[src/rtl/pwm_pkg.sv]
// Shared constants and state encodings for the UART PWM loader and its receiver.
package pwm_pkg;

  localparam logic [4:0] HDR_TAG     = 5'b10100;
  localparam int         NUM_CH_BITS = 3;

  typedef enum logic [1:0] {
    ST_IDLE = 2'd0,
    ST_HDR  = 2'd1,
    ST_CKS  = 2'd2,
    ST_EMIT = 2'd3
  } state_t;

  typedef enum logic [1:0] {
    RX_IDLE  = 2'd0,
    RX_START = 2'd1,
    RX_DATA  = 2'd2,
    RX_STOP  = 2'd3
  } rx_state_t;

endpackage

[src/rtl/uart_rx.sv]
// 8N1 UART receiver: 2-flop synchroniser, mid-bit sampling, LSB-first shift register.
module uart_rx
  import pwm_pkg::*;
#(
  parameter int CLK_HZ = 100000000,
  parameter int BAUD   = 115200
) (
  input  logic       clk,
  input  logic       rst_n,
  input  logic       rx,
  output logic [7:0] rx_byte,
  output logic       rx_valid,
  output logic       rx_ferr,
  output logic       rx_busy
);

  localparam int CPB  = CLK_HZ / BAUD;
  localparam int HALF = CPB / 2;
  localparam int CW   = $clog2(CPB);

  rx_state_t     state_reg, state_next;
  logic          meta_reg, sync_reg, prev_reg;
  logic [CW-1:0] cnt_reg;
  logic [2:0]    bit_idx_reg;
  logic [7:0]    shift_reg;
  logic          valid_reg, ferr_reg;
  logic          fall, half_hit, bit_hit;

  assign fall     = prev_reg & ~sync_reg;
  assign half_hit = (cnt_reg == CW'(HALF - 1));
  assign bit_hit  = (cnt_reg == CW'(CPB - 1));

  always_ff @(posedge clk or negedge rst_n) begin
    if (!rst_n) begin
      state_reg <= RX_IDLE;
    end else begin
      state_reg <= state_next;
    end
  end

  // A start bit that is high again at mid-bit is treated as a glitch.
  always_comb begin
    state_next = state_reg;
    case (state_reg)
      RX_IDLE:  if (fall) state_next = RX_START;
      RX_START: if (half_hit) state_next = sync_reg ? RX_IDLE : RX_DATA;
      RX_DATA:  if (bit_hit && (bit_idx_reg == 3'd7)) state_next = RX_STOP;
      RX_STOP:  if (bit_hit) state_next = RX_IDLE;
      default:  state_next = RX_IDLE;
    endcase
  end

  always_ff @(posedge clk or negedge rst_n) begin
    if (!rst_n) begin
      meta_reg    <= 1'b1;
      sync_reg    <= 1'b1;
      prev_reg    <= 1'b1;
      cnt_reg     <= '0;
      bit_idx_reg <= '0;
      shift_reg   <= '0;
      valid_reg   <= 1'b0;
      ferr_reg    <= 1'b0;
    end else begin
      meta_reg  <= rx;
      sync_reg  <= meta_reg;
      prev_reg  <= sync_reg;
      valid_reg <= 1'b0;
      ferr_reg  <= 1'b0;
      if ((state_reg == RX_IDLE) || ((state_reg == RX_START) && half_hit) || bit_hit) begin
        cnt_reg <= '0;
      end else begin
        cnt_reg <= cnt_reg + 1'b1;
      end
      if ((state_reg == RX_START) && half_hit) begin
        bit_idx_reg <= '0;
      end
      if ((state_reg == RX_DATA) && bit_hit) begin
        shift_reg   <= {sync_reg, shift_reg[7:1]};
        bit_idx_reg <= bit_idx_reg + 1'b1;
      end
      if ((state_reg == RX_STOP) && bit_hit) begin
        valid_reg <= sync_reg;
        ferr_reg  <= ~sync_reg;
      end
    end
  end

  always_comb begin
    rx_busy = (state_reg != RX_IDLE);
  end

  assign rx_byte  = shift_reg;
  assign rx_valid = valid_reg;
  assign rx_ferr  = ferr_reg;

endmodule

[src/rtl/uart_pwm_loader.sv]
// UART command front end driving the PWM register-file write port (ADDRESS/DATA/LATCH).
// Build option: define PWM_LOADER_CKSUM_EN for 3-byte frames ending in an XOR checksum byte.
module uart_pwm_loader
  import pwm_pkg::*;
#(
  parameter int CLK_HZ       = 100000000,
  parameter int BAUD         = 115200,
  parameter int TIMEOUT_BITS = 20
) (
  input  logic       CLK_100MHz,
  input  logic       RST_N,
  input  logic       UART_RX,
  output logic [2:0] ADDRESS,
  output logic [7:0] DATA,
  output logic       LATCH,
  output logic       FRAME_ERR,
  output logic       BUSY
);

  localparam int CPB      = CLK_HZ / BAUD;
  localparam int TO_LIMIT = TIMEOUT_BITS * CPB;
  localparam int TW       = $clog2(TO_LIMIT + 1);

`ifdef PWM_LOADER_CKSUM_EN
  localparam state_t AFTER_DATA = ST_CKS;
`else
  localparam state_t AFTER_DATA = ST_EMIT;
`endif

  logic [7:0]             rx_byte;
  logic                   rx_valid, rx_ferr, rx_busy;
  state_t                 state_reg, state_next;
  logic                   err_next, waiting, timeout;
  logic [NUM_CH_BITS-1:0] addr_reg, address_reg;
  logic [7:0]             data_reg, emit_data;
  logic                   frame_err_reg;
  logic [TW-1:0]          to_cnt_reg;
`ifdef PWM_LOADER_CKSUM_EN
  logic [7:0]             data_hold_reg;
`endif

  uart_rx #(
    .CLK_HZ (CLK_HZ),
    .BAUD   (BAUD)
  ) u_rx (
    .clk      (CLK_100MHz),
    .rst_n    (RST_N),
    .rx       (UART_RX),
    .rx_byte  (rx_byte),
    .rx_valid (rx_valid),
    .rx_ferr  (rx_ferr),
    .rx_busy  (rx_busy)
  );

  // The inter-byte timer is frozen while a byte is arriving, so only idle line time counts.
  assign waiting = (state_reg == ST_HDR) || (state_reg == ST_CKS);
  assign timeout = waiting && !rx_busy && !rx_valid && (to_cnt_reg == TW'(TO_LIMIT - 1));

  always_ff @(posedge CLK_100MHz or negedge RST_N) begin
    if (!RST_N) begin
      state_reg <= ST_IDLE;
    end else begin
      state_reg <= state_next;
    end
  end

  always_comb begin
    state_next = state_reg;
    err_next   = 1'b0;
    case (state_reg)
      ST_IDLE: begin
        if (rx_valid) begin
          if (rx_byte[7:3] == HDR_TAG) state_next = ST_HDR;
          else                          err_next   = 1'b1;
        end
      end
      ST_HDR:  if (rx_valid) state_next = AFTER_DATA;
`ifdef PWM_LOADER_CKSUM_EN
      ST_CKS: begin
        if (rx_valid) begin
          if (rx_byte == ({HDR_TAG, addr_reg} ^ data_hold_reg)) begin
            state_next = ST_EMIT;
          end else begin
            state_next = ST_IDLE;
            err_next   = 1'b1;
          end
        end
      end
`endif
      ST_EMIT: state_next = ST_IDLE;
      default: state_next = ST_IDLE;
    endcase
    if (rx_ferr || timeout) begin
      state_next = ST_IDLE;
      err_next   = 1'b1;
    end
  end

  always_comb begin
    LATCH = (state_reg == ST_EMIT);
    BUSY  = (state_reg != ST_IDLE);
  end

`ifdef PWM_LOADER_CKSUM_EN
  assign emit_data = data_hold_reg;
`else
  assign emit_data = rx_byte;
`endif

  always_ff @(posedge CLK_100MHz or negedge RST_N) begin
    if (!RST_N) begin
      addr_reg      <= '0;
      address_reg   <= '0;
      data_reg      <= '0;
      frame_err_reg <= 1'b0;
      to_cnt_reg    <= '0;
`ifdef PWM_LOADER_CKSUM_EN
      data_hold_reg <= '0;
`endif
    end else begin
      frame_err_reg <= err_next;
      if ((state_reg == ST_IDLE) && rx_valid) begin
        addr_reg <= rx_byte[NUM_CH_BITS-1:0];
      end
`ifdef PWM_LOADER_CKSUM_EN
      if ((state_reg == ST_HDR) && rx_valid) begin
        data_hold_reg <= rx_byte;
      end
`endif
      // Outputs are loaded on entry to EMIT so they are valid in the LATCH cycle.
      if ((state_next == ST_EMIT) && (state_reg != ST_EMIT)) begin
        address_reg <= addr_reg;
        data_reg    <= emit_data;
      end
      if (rx_valid) begin
        to_cnt_reg <= TW'(1);
      end else if (waiting && !rx_busy) begin
        to_cnt_reg <= to_cnt_reg + 1'b1;
      end
    end
  end

  assign ADDRESS   = address_reg;
  assign DATA      = data_reg;
  assign FRAME_ERR = frame_err_reg;

endmodule

[config.mk]
export PLATFORM = ihp-sg13g2
export DESIGN_NAME = uart_pwm_loader
export DESIGN_NICKNAME = d
export VERILOG_FILES = /design/src/rtl/pwm_pkg.sv /design/src/rtl/uart_rx.sv /design/src/rtl/uart_pwm_loader.sv
export SDC_FILE = /design/constraint.sdc
export NUM_CORES = 1
export LEC_CHECK = 0
export ABC_AREA = 0
export BUFFER_PORTS_ARGS = -buffer_cell sg13g2_buf_4
export CORE_MARGIN = 35
export CORE_UTILIZATION = 50
export CTS_BUF_LIST = sg13g2_buf_8
export DETAILED_ROUTE_END_ITERATION = 16
export GPL_TIMING_DRIVEN = 0
export PLACE_DENSITY = 0.7
export SLEW_MARGIN = 20
export SYNTH_ARGS = -nofsm -noshare
export SYNTH_HDL_FRONTEND = slang
export SYNTH_SLANG_ARGS = --single-unit
[constraint.sdc]
create_clock -name CLK_100MHz -period 1.7 [get_ports CLK_100MHz]
set_input_delay 0.51 -clock CLK_100MHz [delete_from_list [all_inputs] [get_ports CLK_100MHz]]
set_output_delay 0.51 -clock CLK_100MHz [all_outputs]
set_load 0.1 [all_outputs]
==> impl_summary.md, run 1 <==
Routing
The average wire per cell in the routed design is 25.05 um. The detailed-routing iteration count for the pre-antenna-repair pass is 4. The violation count after the first detailed-route iteration is 67. Using the TritonRoute via totals, the vias-per-cell ratio works out to 6.252.

The DRC violation count after routing is 0. Once detail routing completed, the nets flagged for antenna violations numbered 0. Across all layers, the routed design uses 1882 vias. The routed wire length is 7.540 mm.

Final layout
The final layout contains 302 nets. The number of fill cells in the layout is 451. In the final layout, the multi-input gates occupy 1989 sq um. 0 antenna diodes ended up in the layout. In the layout the commonest cells are 60 x dfrbpq_1, 27 x mux2_1, 22 x buf_1.

Leaving out fill and tap cells, the most frequent cell in the layout is dfrbpq_1. The number of flip-flops under the largest register name is 15. The synthesis-to-finish area growth is 15.41%. The final cell count without fillers is 301. The area taken by flip-flops and latches is 2939 sq um. The fraction of layout instances using a drive strength above 1 is 12.96%.

Timing
The smallest setup slack after layout is 245.8 ps. The number of setup violations in the final report is 0. Setup repair after global routing left no endpoint under its margin. The tightest slew margin relative to the limit is 84.97%. The highest achievable clock rate is 687.7 MHz. The number of pins exceeding their max-slew limit in the final report is 0.

The final sum of negative setup slack is 0 ps. The time the final worst path needs with I/O delays and setup is 1454 ps. Dividing the final minimum period by the clock period gives 85.54%.

At the pin with the least slew margin, the transition time is 376.9 ps. Between clock sinks in the finished design, the worst skew comes to 3.354 ps. The number of max-fanout violations in the final report is 1. The final-report hold violation count was 0.

Run
The tool flagged a number of max-cap violations equal to 0.

Floorplanning
The number of tap instances is 0. The horizontal die dimension is 170.5 um. The total die area is 29070 sq um. In this run the standard cell core region covers 9480 sq um. The die outline height is 170.5 um. The floorplan has 25 rows.

The initial core utilization is 53.26%. The count of boundary I/O pins is 17.

Worst hold path
The class of the tightest hold or removal check is flop to flop.

Run status
The run finished, with violations left. The checks that failed: max-fanout violations.

CTS
Counting every sink on the clock net gives 60. The clock tree synthesis step divided the H-tree into 4 levels. The clock passes through at most 2 buffers. The post-CTS setup-driven buffer insertion count is 0. The root buffer cell is buf_8. In this run, CTS created clock tree buffers numbering 17.

Clock-pin slew was measured on the worst setup and hold paths at 30 ps. The total of hold buffers inserted after clock tree synthesis is 0. After clock tree synthesis, the repair step resized 0 gates.

For the worst-skew pair, the clock arrives at the later sink with an insertion delay of 220 ps. The TritonCTS clock tree is done.

Pwr
The total leakage power is 268.2 nW. The power density over cell area is 579.8 nW/um^2. After layout, the design draws a total of 0.003379 W.

Across the VDD grid, the largest voltage drop is 4.738 mV.

Logic synthesis
The part of the Yosys area used for sequential elements is 58.21%. The area of the mapped netlist is 5049 sq um. The average cell area after synthesis is 20.44 sq um. Synthesis inferred 60 register bits. The synthesized netlist contains 29 unique library cells. The post-synthesis cell count is 247. For this run, the number of Yosys warnings is 1. Synthesis produced a netlist with a net count of 250. The prevailing post-synth register cell is dfrbpq_1.

Global routing
For this run, the total global-route usage over all layers was measured as 3.780%. The first global-routing pass estimated 12.43 mm of wire. The pin count of the biggest net entering global routing is 17. The total overflow left after global routing is 0.

The number of global-route vias before repair is 1964. The number of antenna violations at the first check in global routing is 0.

Placement
After legalization and detailed placement, the total HPWL measured 5.569 mm. During placement, the flow inserted port buffers numbering 16. Including well taps, the total number of placed cells is 280. Routability-driven placement finished with a final weighted congestion of 0.4754. At the placement stage, the worst setup path has a slack of 116.7 ps.

Critical path
The worst setup path is launched from a flop. In this run the worst path has a maximum fanout of 8. The arrival time at the worst endpoint is 1550 ps. The required time of the critical path is 1800 ps. The kind of critical path is flop to flop.

The worst setup path is captured at a flop.
## layout make-up
| class | count | share of cell area, % |
|---|---|---|
| inverter | 13 | 1.214 |
| buffer | 6 | 0.8717 |
| clock buffer | 17 | 6.880 |
| sequential | 60 | 50.44 |
| clock inverter | 4 | 0.3736 |
| multi-input combinational | 168 | 34.12 |
| timing repair buffer | 33 | 6.102 |
## critical path: stages (launching register included)
cell,delay (ps)
dfrbpq_1,240
nand2b_2,100
nor4_2,180
buf_1,190
nand4_1,140
buf_4,110
buf_1,180
mux2_1,190
## routing by layer
layer | vias to the layer above | global-route usage [%] | wire (um)
Metal4 | 0 | 0 | 59
Metal2 | 847 | 9.522 | 4254
Metal3 | 16 | 5.970 | 3225
Metal1 | 1019 | - | -
Metal5 | - | 0 | 0
## power breakdown
group          internal (W)  total [W]  switching (W)
clock network      0.000731    0.00112       0.000389
logic             0.0000939   0.000176      0.0000817
registers           0.00202    0.00208      0.0000659
## cell families (layout without fill, tap and decap cells)
| group | count (synthesis) | after routing | synth area share, % |
|---|---|---|---|
| AOI/OAI and AO/OA | 22 | 22 | 4.635 |
| muxes | 27 | 27 | 9.702 |
| and+or+nand+nor | 102 | 102 | 20.16 |
| buffers and inverters | 19 | 73 | 2.407 |
| xor gates and xnor gates | 17 | 17 | 4.887 |
| DFF | 60 | 60 | 58.21 |
## path summary, 6_finish.rpt
kind / start / slack (ps) / cells past startpoint / to
max: u_rx.cnt_reg[5]$_DFF_PN0_ / 250 / 7 / u_rx.bit_idx_reg[2]$_DFFE_PN0P_
max in group asynchronous: RST_N / 370 / 5 / u_rx.bit_idx_reg[2]$_DFFE_PN0P_
max reg2reg: u_rx.cnt_reg[5]$_DFF_PN0_ / 250 / 7 / u_rx.bit_idx_reg[2]$_DFFE_PN0P_
min: u_rx.meta_reg$_DFF_PN1_ / 190 / 0 / u_rx.sync_reg$_DFF_PN1_
min in group asynchronous: RST_N / 800 / 3 / u_rx.rx_valid$_DFF_PN0_
min reg2reg: u_rx.meta_reg$_DFF_PN1_ / 190 / 0 / u_rx.sync_reg$_DFF_PN1_
## per-stage QoR
step | utilization (%) | hold WS [ps] | instance area, sq um
2_1_floorplan | - | 183.6 | 5049
3_3_place_gp | 55.71 | 184.1 | 5282
3_5_place_dp | 57.01 | 184.5 | 5405
4_1_cts | 61.47 | 191.7 | 5828
5_1_grt | 61.47 | 201.2 | 5828
6_report | 61.47 | 193.0 | 5828
## cells in the mapped netlist, types with 7 or more instances
master / instances / area [sq um]
nor2b_1: 7 / 63.50
inv_1: 13 / 70.76
a21oi_1: 9 / 81.65
dfrbpq_1: 60 / 2939
mux2_1: 27 / 489.9
and4_1: 10 / 145.2
xnor2_1: 14 / 203.2
nand4_1: 7 / 76.20
nand3_1: 7 / 63.50
nor2_1: 16 / 116.1
and2_1: 15 / 136.1
nand2_1: 13 / 94.35
No activity file was read; power rests on OpenSTA's default activity.
==> run 2: changes to the inputs <==
Settings changed: CORE_MARGIN 35 to 20.
==> impl_summary.md, run 2 (same netlist as run 1, synthesis figures left out) <==
Timing
The transition time of the tightest slew-check pin is 393.3 ps. The number of pins exceeding their max-slew limit in the final report is 0. The worst path in the final design needs a cycle of 1450 ps, including I/O delays and setup. Setup repair after global routing left no endpoint under its margin. The number of setup violations in the final report is 0. The number of max-fanout violations in the final report is 1. The smallest setup slack after layout is 250.0 ps.

The final-report hold violation count came to 0. The final sum of negative setup slack is 0 ps. Dividing the final minimum period by the clock period gives 85.30%. Derived from the worst setup path, the maximum achievable clock frequency is 689.6 MHz. The clock skew is 3.098 ps. In this run the tightest slew margin relative to its limit is 84.31%.

Run status
The run finished, with violations left. The final reports fail on max-fanout violations.

Critical path
The type of origin of the critical path is a flop. Setup slack on the worst reg-to-reg path comes out at 250 ps. The type of destination of the critical path is a flop. The launching instance or port of the critical path is u_rx.cnt_reg[3]$_DFF_PN0_. Data on the critical path is required at its endpoint by 1800 ps. Counting stages on the worst path, the most repeated cell is buf_1. The arrival time at the worst endpoint is 1550 ps. The critical path goes through nand2b_2, nor4_2, buf_1, nand4_1, buf_4, buf_1, mux2_1. The slowest stage of the critical path is the buf_1 cell. The delay of the slowest critical-path stage is 200 ps. In this run the worst path has a maximum fanout of 8.

The critical register-to-register path endpoint is u_rx.bit_idx_reg[2]$_DFFE_PN0P_. The worst-case reg-to-reg path depth is 7. The critical path is of the flop to flop type. The worst register-to-register path begins at u_rx.cnt_reg[3]$_DFF_PN0_.

Worst hold path
Along the worst hold path, the cell count comes to 0. The hold-critical path endpoint is u_rx.sync_reg$_DFF_PN1_. The worst hold path belongs to the class flop to flop.

The startpoint of the lowest-slack hold path is u_rx.meta_reg$_DFF_PN1_.

Floorplanning
For this configuration, the core starts out at a cell density of 53.26%. The die is 140.5 um tall. The total die area is 19740 sq um. During I/O placement, the number of pins put on the boundary was 17. The floorplan step set the die width to 140.5 um.

The area of the placeable core is 9480 sq um. The count of standard-cell rows is 25. The number of tap instances is 0.

Global routing
The number of global-route vias before repair is 2021. The total congestion overflow after global routing is 0. The number of antenna violations at the first check in global routing is 0. Entering global routing, the biggest net connects 17 pins.

The global-route wire length before repair is 11.92 mm. Global routing used 5.464% of the available tracks across all layers.

Final layout
Of the cells placed in the final design, the portion with a size suffix greater than 1 is 12.96%. The register with the most flip-flops in the layout has 15 of them. Compared with the post-synthesis result, the final layout area differs by 15.41%. The multi-input combinational cells in the finished layout cover a total of 1989 sq um. The final layout net count is 302. The area taken by flip-flops and latches is 2939 sq um. 0 antenna diodes ended up in the layout. In the layout the commonest cells are 60 x dfrbpq_1, 27 x mux2_1, 22 x buf_1. Fill cells in the final layout number 470. At the end of the flow the core is filled with cells to 61.47%. The finished layout cell area is 5828 sq um.

The library cell used most frequently in the layout, excluding fill and tap cells, is dfrbpq_1.

Run
Max-cap violations in this run came to 0.

CTS
In this run, post-CTS hold repair placed 0 buffers. Buffers added to address setup during post-CTS repair amount to 0. The number of clock buffers inserted by TritonCTS is 17. TritonCTS built the clock tree.

Clock-pin slew was measured on the worst setup and hold paths at 30 ps. Clock tree synthesis selected as its root buffer the cell buf_8. In this run the deepest clock path goes through 2 buffers. After clock tree synthesis, the repair step resized 0 gates. The number of H-tree levels is 4.

The number of sinks handled by clock tree synthesis is 60. The clock latency on the worst-skew pair is 220 ps.

Routing
Detailed routing placed a total of 3.086 mm of wire on Metal3. The routed design has 7.132 mm of wire. The detailed-routing iteration count for the pre-antenna-repair pass is 4. In this run, the number of DRC markers left after iteration 0 of detailed routing was 120.

The routed length on Metal2 is 4.019 mm. After detailed routing, the Metal4 layer carries 26 um of wire. The average wire per cell in the routed design is 23.69 um. The detailed-route vias per instance is 6.252.

The number of nets still failing antenna checks after routing is 0. After detailed routing, the number of remaining DRC violations is 0. The detailed router placed 1882 vias in this run.

Pwr
The total leakage power is 264.6 nW. The total power is 0.003373 W. For this design the ratio of total power to cell area is 578.8 nW/um^2. The maximum VDD drop is 4.558 mV.

Placement
The congestion estimate from routability-driven global placement came to 0.4727. The cell area reported after detailed placement is 5405 sq um. Input and output buffers added on the ports amount to 16.

The worst setup slack after placement is 110.7 ps. Detailed placement ended at an HPWL of 5.294 mm.
-- run 2: cell counts in the layout (fill, tap and decap cells not counted) --
No cell type changed its count.
-- run 2: layout make-up --
| cell class | count | share of cell area, % |
|---|---|---|
| timing repair buffer | 33 | 6.102 |
| clock buffer | 17 | 6.880 |
| sequential | 60 | 50.44 |
| clock inverter | 4 | 0.3736 |
| buffer | 6 | 0.8717 |
| inverter | 13 | 1.214 |
| multi-input combinational | 168 | 34.12 |
-- run 2: stage by stage --
stage | hold slack, ps | instances
6_report | 193.3 | 301
2_1_floorplan | 183.6 | 247
3_3_place_gp | 184.7 | 263
5_1_grt | 200.2 | 301
4_1_cts | 195.8 | 301
3_5_place_dp | 184.8 | 280
-- run 2: worst max-delay path by stage --
stage                                       to  slack [ps]  cells past startpoint
5_1_grt        u_rx.bit_idx_reg[2]$_DFFE_PN0P_         130                      7
4_1_cts        u_rx.bit_idx_reg[2]$_DFFE_PN0P_         250                      7
2_1_floorplan      u_rx.rx_byte[5]$_DFFE_PN0P_         590                      5
3_5_place_dp   u_rx.bit_idx_reg[1]$_DFFE_PN0P_         110                      5
3_3_place_gp   u_rx.bit_idx_reg[2]$_DFFE_PN0P_         460                      5
6_report       u_rx.bit_idx_reg[2]$_DFFE_PN0P_         250                      7
-- run 2: worst max-delay path: cells and delay by family, from the launching register on --
family | cells | cell delay [ps]
buffers and inverters | 3 | 490
DFF | 1 | 190
muxes | 1 | 190
and+or+nand+nor | 3 | 460
-- run 2: report_power, final --
group          switching, W  internal [W]
registers         0.0000647       0.00202
clock network      0.000385      0.000731
logic             0.0000812     0.0000939
total              0.000531       0.00284
-- run 2: routing by layer --
metal   track usage, %  vias to the layer above  share of wire, %
Metal5               0                        -                 0
Metal4               0                        0              0.36
Metal3           8.665                        9                43
Metal2           13.83                      852                56
Metal1               -                     1021                 -
==> run 3: changes to the inputs <==
Settings changed: ABC_AREA 0 to 1.
==> impl_summary.md, run 3 <==
Placement
The half-perimeter wire length of the detailed placement result is 6.123 mm. At the end of routability-driven placement, the weighted congestion stood at 0.4650. The worst setup slack after placement is 155.2 ps. The number of buffers added on ports is 16.

Critical path
The critical path contains buffers and inverters numbering 4 combined. The critical register-to-register path endpoint is ADDRESS[1]$_DFFE_PN0P_. The top fanout value on the critical path is 8. The kind of critical path is flop to flop. Measured in cells, the most critical reg-to-reg path has a length of 11. On the worst path, the slowest cell contributes a delay of 210 ps. The type of origin of the critical path is a flop.

On the critical path, the stage with the largest delay is an instance of dfrbpq_1. Walking the worst path, the cells encountered are nor2_2, nand3_1, buf_4, buf_1, nor2_2, nand2_2, nand3_1, buf_8, buf_1, nand2_2, nand2_1. The required time of the critical path is 1800 ps.

The number of gates on the worst path with buffers counted is 11. The register-to-register setup slack is 180 ps. STA puts the critical path data arrival time at 1620 ps. The type of destination of the critical path is a flop. The launching instance or port of the critical path is u_rx.state_reg[1]$_DFFE_PN0P_. In this run the critical register-to-register path is launched from u_rx.state_reg[1]$_DFFE_PN0P_. The end point of the critical path is ADDRESS[1]$_DFFE_PN0P_. The largest delay contributor family on the critical path is simple AND/OR/NAND/NOR gates.

Pwr
The worst-case IR drop observed on VDD is 8.760 mV. The power density over cell area is 559.7 nW/um^2. The analysis attributes to cell leakage a power of 277.6 nW.

Logic synthesis
The part of the Yosys area used for sequential elements is 56.62%. The area share of the largest cell type after synthesis is 56.62%. Summed over all instances, the cell type with the most area after synthesis is dfrbpq_1. When the netlist entered floorplanning its net count stood at 339. In the synthesized netlist the dominant register cell turns out to be dfrbpq_1. After synthesis, the netlist uses 24 different library cells.

Counting every instance in the synthesized netlist gives 336. By count the netlist is led by 65 x nand2_1, 60 x dfrbpq_1, 50 x nor2_1, 36 x inv_1, 31 x nor3_1. The yosys synthesis warning count is 1. The synthesized flop and latch total is 60.

The most common cell in the synthesized netlist is nand2_1. The average cell area after synthesis is 15.45 sq um. The area of the mapped netlist is 5191 sq um. In the post-synthesis netlist, the biggest area contributors are dfrbpq_1 57%, nand2_1 9.1%, nor2_1 7.0%.

Routing
In the routed design, unresolved DRC markers number 0. In this run, the number of DRC markers left after iteration 0 of detailed routing was 110. The detailed-route vias per instance is 5.818. The routed wire length is 8.016 mm.

The detailed router placed 2275 vias in this run. The average wire per cell in the routed design is 20.50 um. The first detailed-routing pass ran for 4 iterations. The number of nets still failing antenna checks after routing is 0.

Timing
Derived from the worst setup path, the maximum achievable clock frequency is 657.5 MHz. The clock skew is 12.59 ps. Setup repair after global routing left no endpoint under its margin. The worst pin sits at a relative slew slack of 88.55%. The part of the cycle the worst path needs is 89.47%. The final-report hold violation count was 0. The number of max-fanout violations in the final report was 1. The smallest setup slack after layout is 179.1 ps.

The transition time of the tightest slew-check pin is 287.2 ps. Subtracting the final worst setup slack from the clock period gives 1521 ps. The final sum of negative setup slack is 0 ps. The number of pins exceeding their max-slew limit in the final report is 0. Setup violations remaining at the end of the flow were counted as 0.

CTS
The number of clock buffers inserted by TritonCTS is 17. The number of sinks handled by clock tree synthesis is 60. The clock latency on the worst-skew pair is 230 ps.

TritonCTS built the clock tree. The total of hold buffers inserted after clock tree synthesis is 0. Buffers added to address setup during post-CTS repair amount to 0.

The root buffer cell chosen for the clock tree is buf_8. The H-tree was split into 4 levels. The number of instances resized during post-cts repair is 0. The clock slew at the register clock pins of the worst setup and hold paths is 30 ps. The buffer depth of the longest clock path is 2.

Final layout
The fraction of layout instances using a drive strength above 1 is 14.07%. The most common cell after layout, fill and taps aside is nand2_1. The synthesis-to-finish area growth is 15.13%.

The final antenna diode count is 0. The number of flip-flops under the largest register name is 15. In the final design database the tool counted 392 nets. In the layout the commonest cells are 65 x nand2_1, 60 x dfrbpq_1, 50 x nor2_1.

Global routing
The number of antenna violations at the first check in global routing is 0. The first global-routing pass estimated 13.69 mm of wire. The total congestion overflow after global routing is 0. For this run, the total global-route usage over all layers was measured as 6.091%. Entering global routing, the biggest net connects 17 pins. The number of global-route vias before repair was 2371.

Floorplanning
The total die area is 20130 sq um. In this run the standard cell core region covers 9954 sq um. The number of tap instances is 0. The count of standard-cell rows is 26. The horizontal die dimension is 141.9 um.

The count of boundary I/O pins is 17. The die outline height is 141.9 um. The initial core utilization is 52.15%.

Worst hold path
In this run the worst hold path is classified as flop to flop.

Run status
The checks that failed: max-fanout violations. The run finished, with violations left.

Run
The tool flagged a number of max-cap violations equal to 0.
run 3: cell families (layout without fill, tap and decap cells):
group	after synthesis	after routing	share of synthesized area, %
xor gates and xnor gates	1	1	0.2796
AOI/OAI and AO/OA	24	24	4.229
and+or+nand+nor	205	205	33.00
buffers and inverters	45	100	5.523
DFF	60	60	56.62
muxes	1	1	0.3495
run 3: cell type report:
cell class,count,area [sq um]
buffer,7,76.20
clock buffer,17,401.0
clock inverter,4,21.77
fill,542,3977
inverter,38,210.5
multi-input combinational,231,1965
sequential,60,2939
timing repair buffer,34,362.9
run 3: layer usage:
layer   global-route usage, %  routed length, um  up-vias
Metal5                      0                  0        -
Metal4                      0                165        0
Metal3                  9.780               3482       27
Metal2                  15.25               4368     1006
Metal1                      -                  -     1242
run 3: power by group:
group,switching [W],internal [W]
logic,0.000135,0.0000620
clock network,0.000393,0.000732
registers,0.0000347,0.00199
total,0.000562,0.00278
run 3: worst min-delay path by stage:
stage,end,startpoint,cells past startpoint
4_1_cts,u_rx.sync_reg$_DFF_PN1_,u_rx.meta_reg$_DFF_PN1_,0
5_1_grt,u_rx.sync_reg$_DFF_PN1_,u_rx.meta_reg$_DFF_PN1_,0
3_5_place_dp,u_rx.sync_reg$_DFF_PN1_,u_rx.meta_reg$_DFF_PN1_,0
2_1_floorplan,u_rx.sync_reg$_DFF_PN1_,u_rx.meta_reg$_DFF_PN1_,0
3_3_place_gp,u_rx.sync_reg$_DFF_PN1_,u_rx.meta_reg$_DFF_PN1_,0
6_report,u_rx.sync_reg$_DFF_PN1_,u_rx.meta_reg$_DFF_PN1_,0
run 3: through the flow:
step	hold slack (ps)	std cells	total power [W]	cell area [sq um]	utilization, %
after CTS	203.5	391	0.003370	5977	60.04
after global placement	184.8	352	0.002231	5423	54.48
after floorplan	183.6	336	0.002174	5191	-
after detailed placement	195.2	370	0.002241	5554	55.80
after global routing	207.7	391	0.003462	5977	60.04
final	199.3	391	0.003345	5977	60.04
run 3: worst register-to-register path: stages, from the launching register on:
cell and delay (ps):
dfrbpq_1 210, nor2_2 100, nand3_1 100, buf_4 90, buf_1 140, nor2_2 110, nand2_2 110, nand3_1 110
buf_8 100, buf_1 210, nand2_2 80, nand2_1 50
